The PDK used here is ASAP7 with modified .lib files: the timing, capacitance and power values were changed, while the .lef, .gds and wire RC files are unchanged. All results below are for the modified .lib, and differ from what the original PDK gives.

[config.mk]
export PLATFORM = asap7
export DESIGN_NAME = dmem_lsu
export DESIGN_NICKNAME = d
export VERILOG_FILES = /design/src/rtl/dmem_lsu.sv
export SDC_FILE = /design/constraint.sdc
export NUM_CORES = 1
export LEC_CHECK = 0
export BC_NLDM_LIB_FILES = /design/modified/asap7sc7p5t_AO_RVT_FF_nldm_211120.lib /design/modified/asap7sc7p5t_INVBUF_RVT_FF_nldm_220122.lib /design/modified/asap7sc7p5t_OA_RVT_FF_nldm_211120.lib /design/modified/asap7sc7p5t_SIMPLE_RVT_FF_nldm_211120.lib /design/modified/asap7sc7p5t_SEQ_RVT_FF_nldm_220123.lib
export BUFFER_PORTS_ARGS = -buffer_cell BUFx4_ASAP7_75t_R
export CORE_MARGIN = 1.5
export CORE_UTILIZATION = 41
export CORNER = BC
export CTS_CLUSTER_SIZE = 10
export DETAILED_ROUTE_END_ITERATION = 16
export PLACE_DENSITY = 0.65
export SYNTH_ARGS = -nofsm -noshare
export SYNTH_HDL_FRONTEND = slang
export SYNTH_SLANG_ARGS = --single-unit
[constraint.sdc]
# times in ps, capacitances in fF
create_clock -name clk -period 340 [get_ports clk]
set_input_delay 68 -clock clk [delete_from_list [all_inputs] [get_ports clk]]
set_output_delay 68 -clock clk [all_outputs]
set_load 0.5 [all_outputs]
[src/rtl/dmem_lsu.sv]
// rtl/dmem_lsu.sv - load/store unit bridging decode strobes to a single-outstanding req/gnt/rvalid bus
module dmem_lsu #(
    parameter int AWIDTH  = 32,
    parameter int DWIDTH  = 32,
    parameter int TIMEOUT = 255
) (
    input  logic              clk,
    input  logic              rst,
    input  logic              req_valid,
    input  logic              req_wr,
    input  logic              req_rd,
    input  logic [2:0]        req_func3,
    input  logic [AWIDTH-1:0] req_addr,
    input  logic [DWIDTH-1:0] req_wdata,
    output logic              stall,
    output logic              resp_valid,
    output logic [1:0]        resp_err,
    output logic [DWIDTH-1:0] resp_rdata,
    output logic              mem_req,
    output logic              mem_we,
    output logic [3:0]        mem_be,
    output logic [AWIDTH-1:0] mem_addr,
    output logic [DWIDTH-1:0] mem_wdata,
    input  logic              mem_gnt,
    input  logic              mem_rvalid,
    input  logic [DWIDTH-1:0] mem_rdata
);

    typedef enum logic [1:0] {IDLE, REQ, WAIT_R, DONE} state_t;

    localparam int CW = (TIMEOUT < 2) ? 1 : $clog2(TIMEOUT + 1);
    localparam logic [CW-1:0] TMO_LAST = CW'(TIMEOUT - 1);

    state_t            state;
    logic [CW-1:0]     tmo_cnt;
    logic [1:0]        addr_lo;
    logic [2:0]        func3_q;
    logic              is_load;
    logic              gnt_q;
    logic              rvalid_q;
    logic [DWIDTH-1:0] rdata_q;

    logic              func3_ok;
    logic              illegal;
    logic              misaligned;
    logic [3:0]        be_n;
    logic [DWIDTH-1:0] wdata_n;
    logic [7:0]        lane_byte;
    logic [15:0]       lane_half;
    logic [DWIDTH-1:0] load_ext;
    logic              tmo_hit;

    assign stall   = req_valid & ~resp_valid;
    assign tmo_hit = (tmo_cnt == TMO_LAST);

    always_comb begin
        func3_ok = 1'b0;
        case (req_func3)
            3'b000, 3'b001, 3'b010: func3_ok = 1'b1;
            3'b100, 3'b101:         func3_ok = ~req_wr;
            default:                func3_ok = 1'b0;
        endcase
        illegal    = (req_wr & req_rd) | ~func3_ok;
        misaligned = ((req_func3[1:0] == 2'b01) && req_addr[0]) ||
                     ((req_func3[1:0] == 2'b10) && (req_addr[1:0] != 2'b00));
        be_n    = 4'b1111;
        wdata_n = req_wdata;
        case (req_func3[1:0])
            2'b00: begin
                be_n    = 4'b0001 << req_addr[1:0];
                wdata_n = {4{req_wdata[7:0]}};
            end
            2'b01: begin
                be_n    = req_addr[1] ? 4'b1100 : 4'b0011;
                wdata_n = {2{req_wdata[15:0]}};
            end
            default: begin
                be_n    = 4'b1111;
                wdata_n = req_wdata;
            end
        endcase
    end

    // Lane select uses the request's byte offset latched at accept time.
    always_comb begin
        lane_byte = rdata_q[7:0];
        case (addr_lo)
            2'd0: lane_byte = rdata_q[7:0];
            2'd1: lane_byte = rdata_q[15:8];
            2'd2: lane_byte = rdata_q[23:16];
            2'd3: lane_byte = rdata_q[31:24];
            default: lane_byte = rdata_q[7:0];
        endcase
        lane_half = addr_lo[1] ? rdata_q[31:16] : rdata_q[15:0];
        case (func3_q)
            3'b000:  load_ext = {{24{lane_byte[7]}}, lane_byte};
            3'b100:  load_ext = {24'd0, lane_byte};
            3'b001:  load_ext = {{16{lane_half[15]}}, lane_half};
            3'b101:  load_ext = {16'd0, lane_half};
            default: load_ext = rdata_q;
        endcase
    end

    always_ff @(posedge clk or posedge rst) begin
        if (rst) begin
            state      <= IDLE;
            tmo_cnt    <= '0;
            addr_lo    <= 2'b00;
            func3_q    <= 3'b000;
            is_load    <= 1'b0;
            gnt_q      <= 1'b0;
            rvalid_q   <= 1'b0;
            rdata_q    <= '0;
            resp_valid <= 1'b0;
            resp_err   <= 2'b00;
            resp_rdata <= '0;
            mem_req    <= 1'b0;
            mem_we     <= 1'b0;
            mem_be     <= 4'b0000;
            mem_addr   <= '0;
            mem_wdata  <= '0;
        end else begin
            resp_valid <= 1'b0;
            // Bus responses are registered; the FSM acts on them one cycle later.
            gnt_q      <= mem_gnt & mem_req;
            rvalid_q   <= mem_rvalid;
            rdata_q    <= mem_rdata;
            case (state)
                IDLE: begin
                    if (req_valid && (req_wr || req_rd)) begin
                        if (illegal) begin
                            resp_err   <= 2'b11;
                            resp_valid <= 1'b1;
                            state      <= DONE;
                        end else if (misaligned) begin
                            resp_err   <= 2'b01;
                            resp_valid <= 1'b1;
                            state      <= DONE;
                        end else begin
                            addr_lo   <= req_addr[1:0];
                            func3_q   <= req_func3;
                            is_load   <= ~req_wr;
                            mem_req   <= 1'b1;
                            mem_we    <= req_wr;
                            mem_be    <= be_n;
                            mem_addr  <= {req_addr[AWIDTH-1:2], 2'b00};
                            mem_wdata <= wdata_n;
                            tmo_cnt   <= '0;
                            state     <= REQ;
                        end
                    end
                end
                REQ: begin
                    tmo_cnt <= tmo_cnt + CW'(1);
                    if (mem_req && mem_gnt) begin
                        mem_req <= 1'b0;
                    end
                    if (gnt_q) begin
                        if (is_load) begin
                            state <= WAIT_R;
                        end else begin
                            resp_err   <= 2'b00;
                            resp_valid <= 1'b1;
                            state      <= DONE;
                        end
                    end else if (tmo_hit) begin
                        mem_req    <= 1'b0;
                        resp_err   <= 2'b10;
                        resp_valid <= 1'b1;
                        state      <= DONE;
                    end
                end
                WAIT_R: begin
                    tmo_cnt <= tmo_cnt + CW'(1);
                    if (rvalid_q) begin
                        resp_rdata <= load_ext;
                        resp_err   <= 2'b00;
                        resp_valid <= 1'b1;
                        state      <= DONE;
                    end else if (tmo_hit) begin
                        resp_err   <= 2'b10;
                        resp_valid <= 1'b1;
                        state      <= DONE;
                    end
                end
                DONE: begin
                    state <= IDLE;
                end
                default: begin
                    state <= IDLE;
                end
            endcase
        end
    end

endmodule

[asap7_excerpts/config.mk]
# From asap7/config.mk (excerpt)
# The design's config.mk overrides what is set with ?=.
export DONT_USE_CELLS          = *x1p*_ASAP7* *xp*_ASAP7*
export DONT_USE_CELLS          += SDF* ICG*
export IO_PLACER_H             ?= M4
export IO_PLACER_V             ?= M5
export PLACE_DENSITY ?= 0.60
export MIN_ROUTING_LAYER       ?= M2
export MIN_CLK_ROUTING_LAYER   ?= M4
export MAX_ROUTING_LAYER       ?= M7
[asap7_excerpts/tech.lef]
# From asap7/lef/asap7_tech_1x_201209.lef (excerpt)
LAYER M2
  TYPE ROUTING ;
  DIRECTION HORIZONTAL ;
  WIDTH 0.018 ;
  PITCH 0.045 0.036 ;
END M2
LAYER M3
  TYPE ROUTING ;
  DIRECTION VERTICAL ;
  PITCH 0.036 ;
  WIDTH 0.018 ;
END M3
LAYER M4
  TYPE ROUTING ;
  DIRECTION HORIZONTAL ;
  PITCH 0.048 ;
  WIDTH 0.024 ;
END M4
LAYER M5
  TYPE ROUTING ;
  DIRECTION VERTICAL ;
  PITCH 0.048 ;
  WIDTH 0.024 ;
END M5
LAYER M6
  TYPE ROUTING ;
  DIRECTION HORIZONTAL ;
  PITCH 0.064 ;
  WIDTH 0.032 ;
END M6
LAYER M7
  TYPE ROUTING ;
  DIRECTION VERTICAL ;
  PITCH 0.064 ;
  WIDTH 0.032 ;
  TYPE ROUTING ;
  DIRECTION VERTICAL ;
END M7
# From asap7/lef/asap7sc7p5t_28_R_1x_220121a.lef (excerpt)
SITE asap7sc7p5t
  CLASS CORE ;
  SIZE 0.054 BY 0.270 ;
END asap7sc7p5t
[asap7_excerpts/setRC.tcl]
# From asap7/setRC.tcl (excerpt)
# kohm/um and fF/um, for estimates until the routed wires are extracted.
set_layer_rc -layer M2 -resistance 4.62311E-02 -capacitance 1.84542E-01
set_layer_rc -layer M3 -resistance 3.63251E-02 -capacitance 1.53955E-01
set_layer_rc -layer M4 -resistance 2.03083E-02 -capacitance 1.89434E-01
set_layer_rc -layer M5 -resistance 1.93005E-02 -capacitance 1.71593E-01
set_layer_rc -layer M6 -resistance 1.18619E-02 -capacitance 1.76146E-01
set_layer_rc -layer M7 -resistance 1.25311E-02 -capacitance 1.47030E-01
set_wire_rc -signal -resistance 3.23151E-02 -capacitance 1.73323E-01
set_wire_rc -clock -resistance 5.13971E-02 -capacitance 1.44549E-01
[asap7_excerpts/modified/cells.lib]
/* Modified .lib (not the original ASAP7 values) */
/* Excerpt of the modified library that the flow read. Cells: for some kinds of gate, the type with
   the most total area after synthesis of run 1. Some cells of the worst setup path after layout of
   run 1 are included. Delay tables are given for some arcs of that path, cut to the rows and
   columns near its slews and loads. Of an arc's conditions, only those that set its delay on the
   path are kept. The other tables are samples, cut to their first index points. All files have the
   units and conditions of the first. Everything else is left out. */
/* /design/modified/asap7sc7p5t_AO_RVT_FF_nldm_211120.lib (modified) */
library (asap7sc7p5t_AO_RVT_FF_nldm_211120) {
  delay_model : table_lookup;
  capacitive_load_unit (1,ff);
  leakage_power_unit : "1pW";
  time_unit : "1ps";
  voltage_unit : "1V";
  nom_voltage : 0.77;
  lu_table_template (delay_template_7x7_x1) {
    variable_1 : input_net_transition;
    variable_2 : total_output_net_capacitance;
  }
  cell (AO21x1_ASAP7_75t_R) {
    area : 0.08748;
    leakage_power () {
      value : 132.864;
    }
    pin (Y) {
      direction : output;
      function : "(A1 * A2) + (B)";
      timing () {
        related_pin : "A1";
        timing_sense : positive_unate;
        timing_type : combinational;
        cell_fall (delay_template_7x7_x1) {
          index_1 ("5, 10, 20");
          index_2 ("0.72, 1.44, 2.88");
          values ( \
            "12.8314, 14.797, 18.2017", \
            "14.1746, 16.1391, 19.5482", \
            "16.7633, 18.7438, 22.1593" \
          );
        }
      }
    }
    pin (A1) {
      direction : input;
      capacitance : 0.570407;
      rise_capacitance : 0.570407;
      fall_capacitance : 0.562669;
    }
    pin (A2) {
      direction : input;
      capacitance : 0.583439;
      rise_capacitance : 0.583439;
      fall_capacitance : 0.583281;
    }
    pin (B) {
      direction : input;
      capacitance : 0.583706;
      rise_capacitance : 0.576673;
      fall_capacitance : 0.583706;
    }
  }
  cell (AOI21x1_ASAP7_75t_R) {
    area : 0.11664;
    pin (Y) {
      direction : output;
      function : "(!A1 * !B) + (!A2 * !B)";
      timing () {
        related_pin : "A2";
        timing_sense : negative_unate;
        timing_type : combinational;
        cell_rise (delay_template_7x7_x1) {
          index_1 ("5, 10");
          index_2 ("5.76, 11.52, 23.04");
          values ( \
            "18.4054, 31.534, 57.7806", \
            "19.5018, 32.6882, 58.912" \
          );
        }
      }
    }
    pin (A1) {
      direction : input;
      capacitance : 1.14061;
      rise_capacitance : 1.12542;
      fall_capacitance : 1.14061;
    }
    pin (A2) {
      direction : input;
      capacitance : 1.00259;
      rise_capacitance : 1.00173;
      fall_capacitance : 1.00259;
    }
    pin (B) {
      direction : input;
      capacitance : 1.14229;
      rise_capacitance : 1.14229;
      fall_capacitance : 1.14;
    }
  }
  cell (AOI22x1_ASAP7_75t_R) {
    area : 0.1458;
    pin (Y) {
      direction : output;
      function : "(!A1 * !B1) + (!A1 * !B2) + (!A2 * !B1) + (!A2 * !B2)";
      timing () {
        related_pin : "B1";
        timing_sense : negative_unate;
        timing_type : combinational;
        when : "(!A1 * !A2 * B2)";
        cell_fall (delay_template_7x7_x1) {
          index_1 ("40, 80, 160");
          index_2 ("0.72, 1.44");
          values ( \
            "10.6467, 12.4246", \
            "13.0452, 15.456", \
            "15.9293, 18.9369" \
          );
        }
      }
    }
    pin (A1) {
      direction : input;
      capacitance : 1.103;
      rise_capacitance : 1.103;
      fall_capacitance : 1.08737;
    }
    pin (A2) {
      direction : input;
      capacitance : 1.22816;
      rise_capacitance : 1.22816;
      fall_capacitance : 1.22777;
    }
    pin (B1) {
      direction : input;
      capacitance : 1.01493;
      rise_capacitance : 1.01426;
      fall_capacitance : 1.01493;
    }
    pin (B2) {
      direction : input;
      capacitance : 1.14868;
      rise_capacitance : 1.13523;
      fall_capacitance : 1.14868;
    }
  }
}
/* /design/modified/asap7sc7p5t_INVBUF_RVT_FF_nldm_220122.lib (modified) */
library (asap7sc7p5t_INVBUF_RVT_FF_nldm_211120) {
  lu_table_template (delay_template_7x7_x1) {
    variable_1 : input_net_transition;
    variable_2 : total_output_net_capacitance;
  }
  cell (BUFx2_ASAP7_75t_R) {
    area : 0.0729;
    leakage_power () {
      value : 149.603;
    }
    pin (Y) {
      direction : output;
      function : "A";
    }
    pin (A) {
      direction : input;
      capacitance : 0.600124;
      rise_capacitance : 0.600124;
      fall_capacitance : 0.599774;
    }
  }
  cell (BUFx3_ASAP7_75t_R) {
    area : 0.08748;
    pin (Y) {
      direction : output;
      function : "A";
      timing () {
        related_pin : "A";
        timing_sense : positive_unate;
        timing_type : combinational;
        cell_fall (delay_template_7x7_x1) {
          index_1 ("20, 40, 80, 160");
          index_2 ("5.76, 11.52, 23.04");
          values ( \
            "22.6797, 27.829, 37.5474", \
            "27.8506, 33.1012, 42.8657", \
            "35.0907, 40.4644, 50.304", \
            "45.097, 50.7657, 60.6651" \
          );
        }
      }
    }
    pin (A) {
      direction : input;
      capacitance : 0.721254;
      rise_capacitance : 0.721101;
      fall_capacitance : 0.721254;
    }
  }
  cell (INVx1_ASAP7_75t_R) {
    area : 0.04374;
    leakage_power () {
      value : 29.6807;
    }
    pin (Y) {
      direction : output;
      function : "!A";
      timing () {
        related_pin : "A";
        timing_sense : negative_unate;
        timing_type : combinational;
        cell_rise (delay_template_7x7_x1) {
          index_1 ("5, 10");
          index_2 ("0.72, 1.44");
          values ( \
            "4.89066, 6.75026", \
            "6.28242, 8.33379" \
          );
        }
      }
    }
    pin (A) {
      direction : input;
      capacitance : 0.560647;
      rise_capacitance : 0.560616;
      fall_capacitance : 0.560647;
    }
  }
}
/* /design/modified/asap7sc7p5t_OA_RVT_FF_nldm_211120.lib (modified) */
library (asap7sc7p5t_OA_RVT_FF_nldm_211120) {
  lu_table_template (delay_template_7x7_x1) {
    variable_1 : input_net_transition;
    variable_2 : total_output_net_capacitance;
  }
  power_lut_template (power_template_7x7_x1) {
    variable_1 : input_transition_time;
    variable_2 : total_output_net_capacitance;
  }
  cell (OA21x2_ASAP7_75t_R) {
    area : 0.10206;
    leakage_power () {
      value : 130.232;
    }
    pin (Y) {
      direction : output;
      function : "(A1 * B) + (A2 * B)";
      timing () {
        related_pin : "A2";
        timing_sense : positive_unate;
        timing_type : combinational;
        cell_fall (delay_template_7x7_x1) {
          index_1 ("20, 40");
          index_2 ("1.44, 2.88, 5.76");
          values ( \
            "21.0749, 23.4963, 27.5657", \
            "25.7185, 28.2407, 32.4086" \
          );
        }
      }
      internal_power () {
        related_pin : "B";
        when : "(!A1 * A2)";
        rise_power (power_template_7x7_x1) {
          index_1 ("5, 10");
          index_2 ("1.44, 2.88, 5.76");
          values ( \
            "0.218889, 0.229019, 0.240307", \
            "0.212941, 0.222399, 0.234286" \
          );
        }
      }
    }
    pin (A1) {
      direction : input;
      capacitance : 0.748212;
      rise_capacitance : 0.738245;
      fall_capacitance : 0.748212;
    }
    pin (A2) {
      direction : input;
      capacitance : 0.784673;
      rise_capacitance : 0.784673;
      fall_capacitance : 0.784589;
    }
    pin (B) {
      direction : input;
      capacitance : 0.769948;
      rise_capacitance : 0.769948;
      fall_capacitance : 0.761395;
    }
  }
}
/* /design/modified/asap7sc7p5t_SIMPLE_RVT_FF_nldm_211120.lib (modified) */
library (asap7sc7p5t_SIMPLE_RVT_FF_nldm_250407) {
  lu_table_template (delay_template_7x7) {
    variable_1 : input_net_transition;
    variable_2 : total_output_net_capacitance;
  }
  power_lut_template (power_template_7x7) {
    variable_1 : input_transition_time;
    variable_2 : total_output_net_capacitance;
  }
  cell (AND2x2_ASAP7_75t_R) {
    area : 0.08748;
    cell_leakage_power : 91.3895;
    leakage_power () {
      value : 91.3895;
    }
    pin (Y) {
      direction : output;
      function : "(A * B)";
      timing () {
        related_pin : "A";
        timing_sense : positive_unate;
        timing_type : combinational;
        cell_rise (delay_template_7x7) {
          index_1 ("5, 10");
          index_2 ("1.44, 2.88");
          values ( \
            "11.1414, 13.0492", \
            "11.8851, 13.791" \
          );
        }
      }
    }
    pin (A) {
      direction : input;
      capacitance : 0.446766;
      rise_capacitance : 0.446766;
      fall_capacitance : 0.437846;
    }
    pin (B) {
      direction : input;
      capacitance : 0.455839;
      rise_capacitance : 0.45515;
      fall_capacitance : 0.455839;
    }
  }
  cell (NAND2x1_ASAP7_75t_R) {
    area : 0.08748;
    cell_leakage_power : 72.2926;
    leakage_power () {
      value : 72.2926;
    }
    pin (Y) {
      direction : output;
      function : "(!A) + (!B)";
      timing () {
        related_pin : "A";
        timing_sense : negative_unate;
        timing_type : combinational;
        cell_rise (delay_template_7x7) {
          index_1 ("5, 10, 20");
          index_2 ("0.72, 1.44, 2.88");
          values ( \
            "7.28964, 9.17177, 12.8303", \
            "8.83034, 10.7237, 14.4072", \
            "11.5566, 13.8094, 17.6382" \
          );
        }
      }
      internal_power () {
        related_pin : "B";
        rise_power (power_template_7x7) {
          index_1 ("5, 10");
          index_2 ("0.72, 1.44, 2.88");
          values ( \
            "0.305611, 0.334131, 0.360227", \
            "0.278735, 0.303479, 0.332261" \
          );
        }
      }
    }
    pin (A) {
      direction : input;
      capacitance : 1.02503;
      rise_capacitance : 1.02503;
      fall_capacitance : 0.993044;
    }
    pin (B) {
      direction : input;
      capacitance : 1.02652;
      rise_capacitance : 1.02499;
      fall_capacitance : 1.02652;
    }
  }
  cell (NOR2x1_ASAP7_75t_R) {
    area : 0.08748;
    cell_leakage_power : 56.4237;
    leakage_power () {
      value : 56.4237;
    }
    pin (Y) {
      direction : output;
      function : "(!A * !B)";
      timing () {
        related_pin : "A";
        timing_sense : negative_unate;
        timing_type : combinational;
        cell_rise (delay_template_7x7) {
          index_1 ("5, 10, 20");
          index_2 ("0.72, 1.44, 2.88");
          values ( \
            "7.55087, 9.65316, 13.765", \
            "8.90717, 11.0766, 15.2089", \
            "10.6545, 13.241, 17.8328" \
          );
        }
      }
    }
    pin (A) {
      direction : input;
      capacitance : 0.860658;
      rise_capacitance : 0.831673;
      fall_capacitance : 0.860658;
    }
    pin (B) {
      direction : input;
      capacitance : 0.87231;
      rise_capacitance : 0.87231;
      fall_capacitance : 0.870762;
    }
  }
  cell (OR2x2_ASAP7_75t_R) {
    area : 0.08748;
    cell_leakage_power : 170.878;
    leakage_power () {
      value : 170.878;
    }
    pin (Y) {
      direction : output;
      function : "(A) + (B)";
      timing () {
        related_pin : "A";
        timing_sense : positive_unate;
        timing_type : combinational;
        cell_rise (delay_template_7x7) {
          index_1 ("5, 10, 20");
          index_2 ("1.44, 2.88, 5.76");
          values ( \
            "11.1413, 12.9784, 16.2171", \
            "12.3586, 14.191, 17.4357", \
            "14.653, 16.4853, 19.7214" \
          );
        }
      }
    }
    pin (A) {
      direction : input;
      capacitance : 0.602825;
      rise_capacitance : 0.589587;
      fall_capacitance : 0.602825;
    }
    pin (B) {
      direction : input;
      capacitance : 0.600644;
      rise_capacitance : 0.600644;
      fall_capacitance : 0.600045;
    }
  }
  cell (TIEHIx1_ASAP7_75t_R) {
    area : 0.04374;
    cell_leakage_power : 1.70375;
    leakage_power () {
      value : 1.70375;
    }
    pin (H) {
      direction : output;
      function : "1";
    }
  }
  cell (XNOR2x2_ASAP7_75t_R) {
    area : 0.16038;
    cell_leakage_power : 211.48;
    leakage_power () {
      value : 211.48;
    }
    pin (Y) {
      direction : output;
      function : "(A * B) + (!A * !B)";
      timing () {
        related_pin : "A";
        timing_sense : non_unate;
        timing_type : combinational;
        cell_rise (delay_template_7x7) {
          index_1 ("5, 10, 20");
          index_2 ("1.44, 2.88");
          values ( \
            "19.4912, 21.6225", \
            "20.5773, 22.7137", \
            "22.4781, 24.6118" \
          );
        }
      }
    }
    pin (A) {
      direction : input;
      capacitance : 0.898259;
      rise_capacitance : 0.892939;
      fall_capacitance : 0.898259;
    }
    pin (B) {
      direction : input;
      capacitance : 0.841902;
      rise_capacitance : 0.841902;
      fall_capacitance : 0.76212;
    }
  }
}
/* /design/modified/asap7sc7p5t_SEQ_RVT_FF_nldm_220123.lib (modified) */
library (asap7sc7p5t_SEQ_RVT_FF_nldm_220123) {
  lu_table_template (delay_template_7x7) {
    variable_1 : input_net_transition;
    variable_2 : total_output_net_capacitance;
  }
  power_lut_template (passive_power_template_7x1) {
    variable_1 : input_transition_time;
  }
  cell (DFFASRHQNx1_ASAP7_75t_R) {
    area : 0.37908;
    leakage_power () {
      value : 240.245;
    }
    pin (QN) {
      direction : output;
      function : "IQN";
      timing () {
        related_pin : "CLK";
        timing_sense : non_unate;
        timing_type : rising_edge;
        cell_fall (delay_template_7x7) {
          index_1 ("10, 20, 40");
          index_2 ("2.88, 5.76, 11.52");
          values ( \
            "52.641, 63.1381, 80.0715", \
            "55.698, 66.1957, 83.1261", \
            "60.208, 70.7142, 87.655" \
          );
        }
      }
    }
    pin (CLK) {
      direction : input;
      capacitance : 0.412585;
      rise_capacitance : 0.412585;
      fall_capacitance : 0.412426;
      internal_power () {
        when : "(!D * !RESETN * !SETN * !QN)";
        rise_power (passive_power_template_7x1) {
          index_1 ("5, 10");
          values ( \
            "0.284325, 0.280211" \
          );
        }
      }
    }
    pin (D) {
      direction : input;
      capacitance : 0.511212;
      rise_capacitance : 0.511212;
      fall_capacitance : 0.508819;
    }
    pin (RESETN) {
      direction : input;
      capacitance : 0.658385;
      rise_capacitance : 0.658385;
      fall_capacitance : 0.656248;
    }
    pin (SETN) {
      direction : input;
      capacitance : 0.954857;
      rise_capacitance : 0.95293;
      fall_capacitance : 0.954857;
    }
    ff (IQN,IQNN) {
      clear : "!SETN";
      clocked_on : "CLK";
      next_state : "!D";
      preset : "!RESETN";
    }
  }
}
The following results are with the modified .lib, not the original.
=== Yosys cells after proc, flatten, opt, wreduce, memory -nomap -nowiden ===
Cells that the tools add are included.

* Register bits: 153

* $add $sub $neg: 1
* Eq/ne operators: 21
* Shift-type cells: 1
* Mux-type cells: 42
* Bitwise gates (word level): 9
* Reductions and logical operators: 23

{| class="wikitable"
|+ Operator list
! cell !! number
|-
| 32-bit case mux with 4 select lines || 1
|-
| 32-bit case mux with 2 select lines || 1
|-
| 8-bit case mux with 4 select lines || 1
|-
| 2-bit two-way mux || 13
|-
| 8-bit two-way mux || 3
|-
| 16-bit two-way mux || 1
|-
| 8-bit case mux with 2 select lines || 1
|-
| 4-bit AND reduction || 4
|-
| 1-bit two-way mux || 14
|-
| 3-bit == test, second input constant || 4
|-
| 2-bit == test, second input constant || 5
|-
| 8-bit by 1-bit adder with 8-bit output, second input constant || 1
|-
| 8-bit == test, second input constant || 1
|-
| 2-bit case mux with 4 select lines || 1
|-
| 4-bit case mux with 2 select lines || 1
|-
| 2-bit by 1-bit == test with 1-bit output, second input constant || 3
|-
| 3-bit by 1-bit == test with 1-bit output, second input constant || 2
|-
| 2-bit logical NOT || 3
|-
| 3-bit logical NOT || 2
|-
| 2-bit != test, second input constant || 3
|-
| 3-bit != test, second input constant || 2
|-
| 2-bit case mux with 3 select lines || 1
|-
| 2-bit nonzero test || 3
|-
| 1-bit inverter || 5
|-
| 13 further kinds || 21
|}

=== Longest topological paths before layout ===
Gate-level depths: netlist of run 1.

* Depth in word-level cells: 8
* Mapped depth: 8
* Depth with buffers taken out: 5

=== Least setup slack after synthesis of run 1 ===
Ideal clock, no wire load.

* Kind: input to register
* From: input req_wr
* To: register func3_q[0]
* Arrival time: 198.7 ps
* Setup slack: 125.3 ps
* Stages: 7
* Buffers on the path: 2
* Path through: OA21x2 -> AO221x1 -> OR4x1 -> BUFx6f -> BUFx6f -> NAND2x1 -> OA21x2

* Cells in the longest elaborated chain, start to end: 6
* Elaborated cells on any way between the ends: 9

{| class="wikitable"
|+ RTL lines
! element !! line !! text
|-
| from (decl) || 10 || <nowiki>input logic req_wr,</nowiki>
|-
| 1-bit inverter || 60 || <nowiki>3'b100, 3'b101: func3_ok = ~req_wr;</nowiki>
|-
| 1-bit case mux with 2 select lines || 58 || <nowiki>case (req_func3)</nowiki>
|-
| 1-bit inverter || 63 || <nowiki>illegal = (req_wr & req_rd) | ~func3_ok;</nowiki>
|-
| 1-bit OR || 63 ||
|-
| 1-bit inverter (no source line) || n/a ||
|-
| 4-bit AND reduction (no source line) * || n/a ||
|-
| to (signal assigned) || 141 || <nowiki>func3_q <= req_func3;</nowiki>
|-
| to (decl) || 37 || <nowiki>logic [2:0] func3_q;</nowiki>
|}

Mark *: on every way between the ends. The rest lies on a longest branch, timed or not.
A chain may end at the register's enable or synchronous reset.

=== Worst setup path after layout of run 1 ===
* From: register addr_lo[1]
* To: register resp_rdata[31]

* Cells in the longest elaborated chain, start to end: 3
* Elaborated cells on any way between the ends: 7

{| class="wikitable"
|+ RTL lines
! element !! line !! text
|-
| from (decl) || 36 || <nowiki>logic [1:0] addr_lo;</nowiki>
|-
| from (signal assigned) || 140 || <nowiki>addr_lo <= req_addr[1:0];</nowiki>
|-
| 2-bit == test, or another cell as far along || 87 || <nowiki>case (addr_lo)</nowiki>
|-
| 8-bit case mux with 4 select lines || 87 ||
|-
| 32-bit case mux with 4 select lines * || 95 || <nowiki>case (func3_q)</nowiki>
|-
| to (signal assigned) || 176 || <nowiki>resp_rdata <= load_ext;</nowiki>
|-
| to (decl) || 18 || <nowiki>output logic [DWIDTH-1:0] resp_rdata,</nowiki>
|}

Marked as above.

=== The excerpt's cells in the synthesized netlist of run 1 ===
{| class="wikitable"
|+ Instances and area
! cell !! number !! area of all instances (sq um)
|-
| DFFASRHQNx1 || 153 || 57.999
|-
| OA21x2 || 90 || 9.185
|-
| NAND2x1 || 97 || 8.486
|-
| INVx1 || 156 || 6.823
|-
| AO21x1 || 30 || 2.624
|-
| AOI22x1 || 16 || 2.333
|-
| AND2x2 || 25 || 2.187
|-
| BUFx2 || 25 || 1.822
|-
| OR2x2 || 19 || 1.662
|-
| AOI21x1 || 13 || 1.516
|-
| NOR2x1 || 15 || 1.312
|-
| BUFx3 || 9 || 0.787
|-
| XNOR2x2 || 1 || 0.160
|-
| TIEHIx1 || 1 || 0.044
|-
| other types (16) || 99 || 12.276
|-
| total || 749 || 109.219
|}

=== Cell delays on the worst setup path of the routed design of run 1 ===
Extracted parasitics: loads include the wires, and delays are computed at the effective capacitance, not at the whole load.

* Kind: register to register
* Clock arrival at the launching flip-flop: 66.8 ps

{| class="wikitable"
|+ Arc by arc
! cell !! pins !! edges !! input wire delay (ps) !! input transition (ps) !! load (fF) !! cell delay (ps)
|-
| DFFASRHQNx1 || CLK to QN || rise to fall || 0.0 || 12.0 || 11.21 || 78.9
|-
| BUFx3 || A to Y || fall to fall || 1.4 || 75.6 || 10.25 || 38.1
|-
| OA21x2 || A2 to Y || fall to fall || 0.5 || 24.6 || 2.62 || 24.0
|-
| AO21x1 || A1 to Y || fall to fall || 0.4 || 11.6 || 1.15 || 15.7
|-
| AOI21x1 || A2 to Y || fall to rise || 0.1 || 8.4 || 20.17 || 48.5
|-
| AOI22x1 || B1 to Y || rise to fall || 7.7 || 117.9 || 0.56 || 13.8
|}

* Arrival time: 296.1 ps
* Required time: 397.3 ps
* Setup slack: 101.2 ps

The following results are with the modified .lib, not the original.
==> flow_metrics.py, run 1 <==
metrics = {
    "status": {
        "status": "finished clean",
    },
    "floorplanning": {
        "io_pins": 212,
        "die_area_um2": 373.3,
        "die_y_um": 19.32,
        "core_area_um2": 264.2,
        "die_w_um": 19.32,
        "row_count": 60,
        "start_util": 0.4134,
    },
    "routing": {
        "dr.pass1.iters": 4,
        "dr_wl_m4_um": 295,
        "wl_um": 2498,
        "drc": 0,
        "m2_length_um": 863,
        "drt-wirelength-per-cell_um": 2.006,
        "vias_per_cell": 6.254,
        "dr.first_iter.drc_count": 283,
        "antenna_left": 0,
        "num_vias": 7786,
        "routed-wl-m3_um": 1169,
    },
    "critical_path": {
        "crit_fanout": 16,
        "worstSetupEndpointType": "flop",
        "endpoint": "resp_rdata[31]$_DFFE_PP0P_",
        "arrival_ps": 296,
        "r2r_cells": 5,
        "r2r_setup_slack_ps": 101,
        "worstPathRequired_ps": 397,
        "cp-start-kind": "flop",
        "critPathLaunch": "addr_lo[1]$_DFFE_PP0P_",
        "rr_startpoint": "addr_lo[1]$_DFFE_PP0P_",
        "regToRegEndpoint": "resp_rdata[31]$_DFFE_PP0P_",
        "cp_slowest_cell": "DFFASRHQNx1",
        "cp_top_family": "compound AO/OA/AOI/OAI gates",
        "crit_path_cell_trace": "BUFx3 -> OA21x2 -> AO21x1 -> AOI21x1 -> AOI22x1",
        "cp_slowest_stage_delay_ps": 79,
        "cp_num_buf_inv": 1,
        "critical_path_class": "flop to flop",
        "path_depth": 5,
    },
    "clock_tree": {
        "clk_latency_ps": 68,
        "path_clk_slew_ps": 13,
        "hold_buffers": 0,
        "cts_sinks": 153,
        "cts_tree": "done",
        "clk_path_buf_depth": 2,
        "postCtsSetupBuffers": 0,
        "cts.root.buffer_cell": "BUFx4",
        "h-tree-depth": 4,
        "cts_buffers": 17,
        "post_cts_resized": 0,
    },
    "final_layout": {
        "layout_common_cells": "210 x BUFx4, 155 x INVx1, 153 x DFFASRHQNx1, 153 x TIEHIx1, 97 x NAND2x1",
        "final_area_um2": 145.0,
        "synthToLayoutAreaGrowth_pct": 32.79,
        "layout-drive-gt1-share": 0.3911,
        "mostFrequentLayoutCell": "BUFx4",
        "fin_nets": 1220,
        "layout.cells.non_filler": 1245,
        "antennaDiodeCount": 0,
    },
    "logic_synthesis": {
        "synth.largest_area_cell": "DFFASRHQNx1",
        "yosys_register_bits": 153,
        "synth.avg_cell_area_um2": 0.1458,
        "synth_top_area_frac": 0.5310,
        "synthCells": 749,
        "syn_area_um2": 109.2,
        "async_flop_share": 1.000,
        "synth_top_flop_cell": "DFFASRHQNx1",
        "yosysWarnings": 1,
        "synth_cell_types": 30,
        "ys_seq_area_frac": 0.5310,
        "synth.top_cells.by_area": "DFFASRHQNx1 53%, OA21x2 8.4%, NAND2x1 7.8%, INVx1 6.2%, OA211x2 2.9%",
    },
    "grt": {
        "grt_pass1_vias": 7351,
        "overflow": 0,
        "grt_pass1_wl_um": 3828,
        "track_usage": 0.08126,
        "grt_max_degree": 90,
    },
    "timing": {
        "post-route-period-util": 0.7022,
        "fin_worst_skew_ps": 4.329,
        "slew_violations": 0,
        "maxSlewHeadroom": 0.4636,
        "setup_ws_ps": 101.2,
        "tightest_slew_ps": 171.7,
        "fmax_mhz": 4188,
        "fin_tns_setup_ps": 0,
        "setup_viol": 0,
        "period_minus_slack_ps": 238.8,
        "hold_ws_ps": 3.414,
        "rsz0062_at_grt": "no",
        "hold_viol": 0,
    },
    "power_and_ir_drop": {
        "cellPowerDensity_nw_per_um2": 20230,
        "max-vdd-ir-drop_mv": 6.303,
        "p_leak_nw": 104.0,
    },
    "placed_design": {
        "place_worst_setup_slack_ps": 68.57,
        "gp_congestion": 0.5434,
        "dp_cells": 1203,
        "dpl.hpwl_um": 1898,
        "io_buffers": 209,
        "placed_area_um2": 138.5,
    },
    "job": {
        "drv_cap": 0,
    },
    "hold_path": {
        "min_path_type": "input pin to flop",
    },
}
-- flip-flops by register name, summed over array words and instances, names as in the netlist --
| name | cells |
|---|---|
| addr_lo | 2 |
| func3_q | 3 |
| gnt_q | 1 |
| is_load | 1 |
| mem_addr | 30 |
| mem_be | 4 |
| mem_req | 1 |
| mem_wdata | 32 |
| mem_we | 1 |
| rdata_q | 32 |
| resp_err | 2 |
| resp_rdata | 32 |
| resp_valid | 1 |
| rvalid_q | 1 |
| state | 2 |
| tmo_cnt | 8 |
-- logic make-up after synthesis --
logic type	Yosys count	share of synthesized area
compound gates	208	0.2188
simple gates	188	0.1522
xor+xnor	1	0.001468
other cells	2	0.0008010
buf+inv	197	0.09571
flops	153	0.5310
-- cell usage after synthesis, types with 9 or more instances --
master / n
BUFx3: 9
AO21x1: 30
NAND2x1: 97
AOI22x1: 16
OA211x2: 27
OA21x2: 90
BUFx2: 25
DFFASRHQNx1: 153
NOR2x1: 15
AND2x2: 25
OR4x1: 10
AOI21x1: 13
INVx1: 156
OR2x2: 19
OR3x1: 16
-- worst register-to-register path: stages (launching register included) --
cell and delay [ps]:
DFFASRHQNx1 79, BUFx3 40, OA21x2 24, AO21x1 16, AOI21x1 49, AOI22x1 22
-- worst min-delay path by stage --
stage	start	end	cells past startpoint
after floorplan	resp_rdata[16]$_DFFE_PP0P_	resp_rdata[16]$_DFFE_PP0P_	1
after global placement	resp_rdata[16]$_DFFE_PP0P_	resp_rdata[16]$_DFFE_PP0P_	1
after detailed placement	resp_rdata[22]$_DFFE_PP0P_	resp_rdata[22]$_DFFE_PP0P_	1
after CTS	mem_rvalid	rvalid_q$_DFF_PP0_	1
after global routing	mem_rdata[10]	rdata_q[10]$_DFF_PP0_	1
final	mem_rdata[22]	rdata_q[22]$_DFF_PP0_	1
-- power by group --
part	switching, mW	leakage, nW	internal (mW)
clock network	0.254	7.86	0.264
logic	0.561	72.8	0.754
registers	0.205	23.3	0.896
total	1.02	104	1.91
-- cell type report --
type                    instances  area, um2
flip-flops and latches        153      58.00
clock inverters                10      1.327
well taps                     120      3.499
inverters                     156      6.853
multi-input cells             397      40.69
clock buffers                  20      4.359
repair buffers                234      23.52
tie cells                     155      6.780
fillers                      1453      119.2
-- metal layers --
metal | global-route usage | vias to the layer above | share of wire
M5 | 0.03578 | 0 | 0.068
M7 | 0 | - | 0
M2 | 0.1677 | 4201 | 0.35
M6 | 0 | 0 | 0
M1 | - | 2977 | -
M4 | 0.04473 | 132 | 0.12
M3 | 0.1545 | 476 | 0.47
-- through the flow --
step                      power (mW)  utilization
after detailed placement       2.440       0.5241
after CTS                      2.960       0.5456
final                          2.934       0.5490
after global routing           3.062       0.5490
after global placement         2.433       0.5241
after floorplan                1.991            -
No activity file was read; power rests on OpenSTA's default activity.
==> inputs of run 2 (changes only) <==
==> constraint.sdc (replaced) <==
# times in ps, capacitances in fF
create_clock -name clk -period 240 [get_ports clk]
set_input_delay 48 -clock clk [delete_from_list [all_inputs] [get_ports clk]]
set_output_delay 48 -clock clk [all_outputs]
set_load 0.5 [all_outputs]
The following results are with the modified .lib, not the original.
==> flow_metrics.py, run 2 (synthesis results as in run 1) <==
metrics = {
    "clock_tree": {
        "post_cts_resized": 0,
        "cts.root.buffer_cell": "BUFx4",
        "path_clk_slew_ps": 14,
        "cts_sinks": 153,
        "h-tree-depth": 4,
        "hold_buffers": 100,
        "clk_path_buf_depth": 2,
        "cts_buffers": 17,
        "cts_tree": "done",
        "postCtsSetupBuffers": 0,
        "clk_latency_ps": 68,
    },
    "job": {
        "drv_cap": 0,
    },
    "power_and_ir_drop": {
        "finalPower_mw": 4.161,
        "max-vdd-ir-drop_mv": 8.886,
        "cellPowerDensity_nw_per_um2": 27120,
        "clockPowerShare": 0.166,
        "swShare": 0.3563,
        "p_comb_frac": 0.466,
        "p_leak_nw": 112.4,
        "p_seq_frac": 0.368,
        "p_int_mw": 2.678,
        "p_sw_mw": 1.483,
    },
    "routing": {
        "dr_wl_m4_um": 287,
        "dr.pass1.iters": 4,
        "num_vias": 8247,
        "vias_per_cell": 6.113,
        "drt-wirelength-per-cell_um": 1.905,
        "routed-wl-m3_um": 1258,
        "antenna_left": 0,
        "m2_length_um": 906,
        "drc": 0,
        "dr.first_iter.drc_count": 199,
        "wl_um": 2570,
    },
    "final_layout": {
        "fin_util": 0.5807,
        "layout_common_cells": "210 x BUFx4, 155 x INVx1, 153 x DFFASRHQNx1, 153 x TIEHIx1, 102 x BUFx2",
        "synthToLayoutAreaGrowth_pct": 40.46,
        "fin_nets": 1323,
        "multi_input_area_um2": 40.69,
        "seqCellArea_um2": 58.00,
        "reg_top3": "mem_wdata x32, rdata_q x32, resp_rdata x32",
        "layout-drive-gt1-share": 0.4426,
        "mostFrequentLayoutCell": "BUFx4",
        "antennaDiodeCount": 0,
        "layout.cells.non_filler": 1349,
        "fillCellCount": 1442,
    },
    "floorplanning": {
        "die_y_um": 19.32,
        "core_area_um2": 264.2,
        "die_w_um": 19.32,
        "start_util": 0.4134,
        "row_count": 60,
        "die_area_um2": 373.3,
        "io_pins": 212,
    },
    "timing": {
        "fin_worst_skew_ps": 4.771,
        "post-route-period-util": 0.8628,
        "fmax_mhz": 4829,
        "period_minus_slack_ps": 207.1,
        "slew_violations": 0,
        "rsz0062_at_grt": "no",
        "setup_viol": 0,
        "hold_viol": 0,
        "tightest_slew_ps": 119.9,
        "maxSlewHeadroom": 0.6253,
        "fin_tns_setup_ps": 0,
    },
    "hold_path": {
        "whs_endpoint": "mem_wdata[4]$_DFFE_PP0P_",
        "min_path_type": "input pin to flop",
        "hp-start": "req_wdata[4]",
        "hold_depth": 2,
    },
    "grt": {
        "grt_pass1_wl_um": 3992,
        "overflow": 0,
        "track_usage": 0.08416,
        "grt_pass1_vias": 7762,
        "grt_max_degree": 40,
    },
    "critical_path": {
        "cpMostUsedCell": "NAND2x1",
        "crit_path_cell_trace": "AND2x2 -> NAND2x1 -> OR4x2 -> BUFx6f -> NAND2x1 -> OA21x2",
        "worstSetupEndpointType": "flop",
        "critical_path_class": "flop to flop",
        "arrival_ps": 259,
        "r2r_cells": 6,
        "regToRegEndpoint": "mem_addr[13]$_DFFE_PP0P_",
        "cp-start-kind": "flop",
        "crit_fanout": 31,
        "critPathLaunch": "state[1]$_DFFE_PP0P_",
        "cp_slowest_cell": "DFFASRHQNx1",
        "cp_slowest_stage_delay_ps": 60,
        "rr_startpoint": "state[1]$_DFFE_PP0P_",
        "worstPathRequired_ps": 292,
        "r2r_setup_slack_ps": 33,
    },
    "placed_design": {
        "dpl.hpwl_um": 1977,
        "io_buffers": 209,
        "dp_cells": 1216,
        "gp_congestion": 0.5549,
    },
    "status": {
        "status": "finished clean",
    },
}
run 2: worst max path at each step:
stage                                            end  slack (ps)  cells after the start
after global placement       mem_addr[8]$_DFFE_PP0P_          16                      7
after CTS                 resp_rdata[31]$_DFFE_PP0P_          37                      5
final                       mem_addr[13]$_DFFE_PP0P_          33                      6
after floorplan               func3_q[0]$_DFFE_PP0P_          45                      7
after detailed placement     mem_addr[7]$_DFFE_PP0P_          15                      7
after global routing         mem_addr[5]$_DFFE_PP0P_          28                      6
run 2: metrics by stage:
step	setup WS (ps)	cell area, um2	hold slack [ps]
after floorplan	45.31	115.9	37.13
after global placement	16.08	139.8	39.25
after detailed placement	14.51	139.8	39.34
after CTS	37.34	153.3	0.02343
after global routing	28.09	153.4	0.01896
final	32.93	153.4	2.654
run 2: power groups by stage:
stage	logic [mW]	registers, mW	clock network, mW
floorplan	1.31	1.50	0
global placement	1.91	1.55	0
detailed placement	1.93	1.55	0
CTS	1.96	1.53	0.702
global route	2.05	1.56	0.730
finish	1.94	1.53	0.690
run 2: cell type report:
cell class,count,share of cell area
timing repair buffer,337,0.2050
inverter,156,0.04467
tie,155,0.04419
tap,120,0.02281
clock buffer,19,0.02347
clock inverter,12,0.01654
sequential,153,0.3781
multi-input combinational,397,0.2653
run 2: worst max-delay path, delay by kind of cell (launching register included):
family	cells	cell delay [ps]
buf+inv	1	28
simple gates	4	73
compound gates	1	17
flops	1	60
run 2: per-layer routing:
layer	part of all wire	track usage	vias to the layer above
M3	0.49	0.1688	489
M2	0.35	0.1772	4446
M4	0.11	0.04221	128
M1	-	-	3184
M6	0	0	0
M5	0.046	0.02562	0
M7	0	0	-
==> inputs of run 3 (changes only) <==
==> constraint.sdc (replaced) <==
# times in ps, capacitances in fF
create_clock -name clk -period 240 [get_ports clk]
set_input_delay 12 -clock clk [delete_from_list [all_inputs] [get_ports clk]]
set_output_delay 12 -clock clk [all_outputs]
set_load 0.5 [all_outputs]
The following results are with the modified .lib, not the original.
==> flow_metrics.py, run 3 (synthesis results as in run 1) <==
metrics = {
    "timing": {
        "tightest_slew_ps": 125.5,
        "slew_violations": 0,
        "period_minus_slack_ps": 223.4,
        "setup_ws_ps": 16.58,
        "setup_viol": 0,
        "fmax_mhz": 4476,
        "hold_viol": 0,
        "fin_tns_setup_ps": 0,
        "fin_worst_skew_ps": 4.599,
        "post-route-period-util": 0.9309,
        "maxSlewHeadroom": 0.6079,
        "rsz0062_at_grt": "no",
    },
    "clock_tree": {
        "post_cts_resized": 0,
        "h-tree-depth": 4,
        "clk_path_buf_depth": 2,
        "cts_sinks": 153,
        "postCtsSetupBuffers": 0,
        "cts.root.buffer_cell": "BUFx4",
        "path_clk_slew_ps": 15,
        "cts_buffers": 17,
        "cts_tree": "done",
        "clk_latency_ps": 69,
    },
    "floorplanning": {
        "die_area_um2": 373.3,
        "die_w_um": 19.32,
        "core_area_um2": 264.2,
        "start_util": 0.4134,
        "die_y_um": 19.32,
        "row_count": 60,
        "io_pins": 212,
    },
    "routing": {
        "m2_length_um": 1009,
        "dr.pass1.iters": 4,
        "vias_per_cell": 5.921,
        "wl_um": 2973,
        "dr.first_iter.drc_count": 189,
        "drc": 0,
        "num_vias": 9728,
        "routed-wl-m3_um": 1512,
        "antenna_left": 0,
        "drt-wirelength-per-cell_um": 1.809,
        "dr_wl_m4_um": 325,
    },
    "final_layout": {
        "layout_common_cells": "399 x BUFx2, 210 x BUFx4, 156 x INVx1, 153 x DFFASRHQNx1, 153 x TIEHIx1",
        "mostFrequentLayoutCell": "BUFx2",
        "seqCellArea_um2": 58.00,
        "multi_input_area_um2": 40.69,
        "reg_top3": "mem_wdata x32, rdata_q x32, resp_rdata x32",
        "antennaDiodeCount": 0,
        "layout.cells.non_filler": 1643,
        "fin_nets": 1617,
        "synthToLayoutAreaGrowth_pct": 59.95,
        "fillCellCount": 1384,
        "layout-drive-gt1-share": 0.5496,
    },
    "grt": {
        "grt_max_degree": 51,
        "overflow": 0,
        "use_m3": 0.1862,
        "grt-busiest-layer": "M2",
        "grt_pass1_vias": 8614,
        "globalRoutem2Util": 0.1904,
        "gr-usage-m4": 0.04578,
        "track_usage": 0.09172,
        "grt_pass1_wl_um": 4372,
    },
    "status": {
        "status": "finished clean",
    },
    "critical_path": {
        "worstPathRequired_ps": 291,
        "critical_path_class": "flop to flop",
        "worstSetupEndpointType": "flop",
        "cp-start-kind": "flop",
        "rr_startpoint": "state[1]$_DFFE_PP0P_",
        "r2r_setup_slack_ps": 17,
        "critPathLaunch": "state[1]$_DFFE_PP0P_",
        "endpoint": "mem_addr[6]$_DFFE_PP0P_",
        "r2r_cells": 7,
        "crit_fanout": 27,
        "regToRegEndpoint": "mem_addr[6]$_DFFE_PP0P_",
        "arrival_ps": 275,
    },
    "hold_path": {
        "min_path_type": "input pin to flop",
    },
    "placed_design": {
        "io_buffers": 209,
        "gp_congestion": 0.5561,
        "place_worst_setup_slack_ps": 37.71,
        "dp_cells": 1213,
        "dpl.hpwl_um": 1954,
    },
    "job": {
        "drv_cap": 0,
    },
    "power_and_ir_drop": {
        "cellPowerDensity_nw_per_um2": 25840,
        "p_leak_nw": 138.5,
        "max-vdd-ir-drop_mv": 10.36,
    },
}
## run 3: cell count changes in the layout (fill, tap and decap cells not counted)
cell,delta
BUFx4f,-2
BUFx2,+297
BUFx6f,+1
INVx1,+1
BUFx24,+4
CKINVDCx5p33,-3
BUFx5,+1
INVx3,+1
BUFx3,-4
INVx5,+1
CKINVDCx6p67,-3
## run 3: worst max-delay path: stages (launching register included)
cell	delay, ps
DFFASRHQNx1	48
AND2x2	16
NAND2x1	6
OR4x2	45
BUFx6f	32
NAND2x1	14
OA21x2	17
BUFx2	14
## run 3: area by class of cell
class / instances / area share
Sequential cell: 153 / 0.3320
Timing Repair Buffer: 631 / 0.3028
Multi-Input combinational cell: 397 / 0.2329
Inverter: 156 / 0.03923
Tie cell: 155 / 0.03881
Clock buffer: 22 / 0.02996
Tap cell: 120 / 0.02003
Clock inverter: 9 / 0.004256
## run 3: report_power, final
group	internal, mW	total (mW)	switching [mW]
Sequential	1.27	1.53	0.264
Clock	0.448	0.809	0.362
Combinational	1.24	2.17	0.931
Total	2.96	4.51	1.56
## run 3: worst min-delay path by stage
stage                                endpoint  depth (start not counted)           from  slack [ps]
floorplan                rdata_q[0]$_DFF_PP0_                          0   mem_rdata[0]           1
global placement           rvalid_q$_DFF_PP0_                          1     mem_rvalid          18
detailed placement      rdata_q[18]$_DFF_PP0_                          1  mem_rdata[18]          18
CTS                     rdata_q[20]$_DFF_PP0_                          3  mem_rdata[20]         -28
global route            rdata_q[13]$_DFF_PP0_                          5  mem_rdata[13]        -0.5
finish              mem_wdata[14]$_DFFE_PP0P_                          5   req_wdata[6]           2
## run 3: layer usage
layer,share of wire,vias to the layer above
M6,0,0
M2,0.34,5223
M4,0.11,139
M5,0.042,0
M7,0,-
M3,0.51,594
M1,-,3772
## run 3: what timing repair did
| action | CTS | global route |
|---|---|---|
| hold buffers | 251 | 148 |
| endpoints found under the hold margin | 150 | 75 |
| setup endpoints to repair | 0 | 0 |
## run 3: per-stage QoR
stage / utilization / power [mW] / instance area (um2) / hold slack [ps]
2_1_floorplan: - / 2.820 / 115.9 / 1.131
6_report: 0.6613 / 4.514 / 174.7 / 2.315
3_5_place_dp: 0.5285 / 3.471 / 139.6 / 18.49
3_3_place_gp: 0.5285 / 3.456 / 139.6 / 18.49
4_1_cts: 0.6204 / 4.471 / 163.9 / -28.50
5_1_grt: 0.6613 / 4.687 / 174.7 / -0.4990
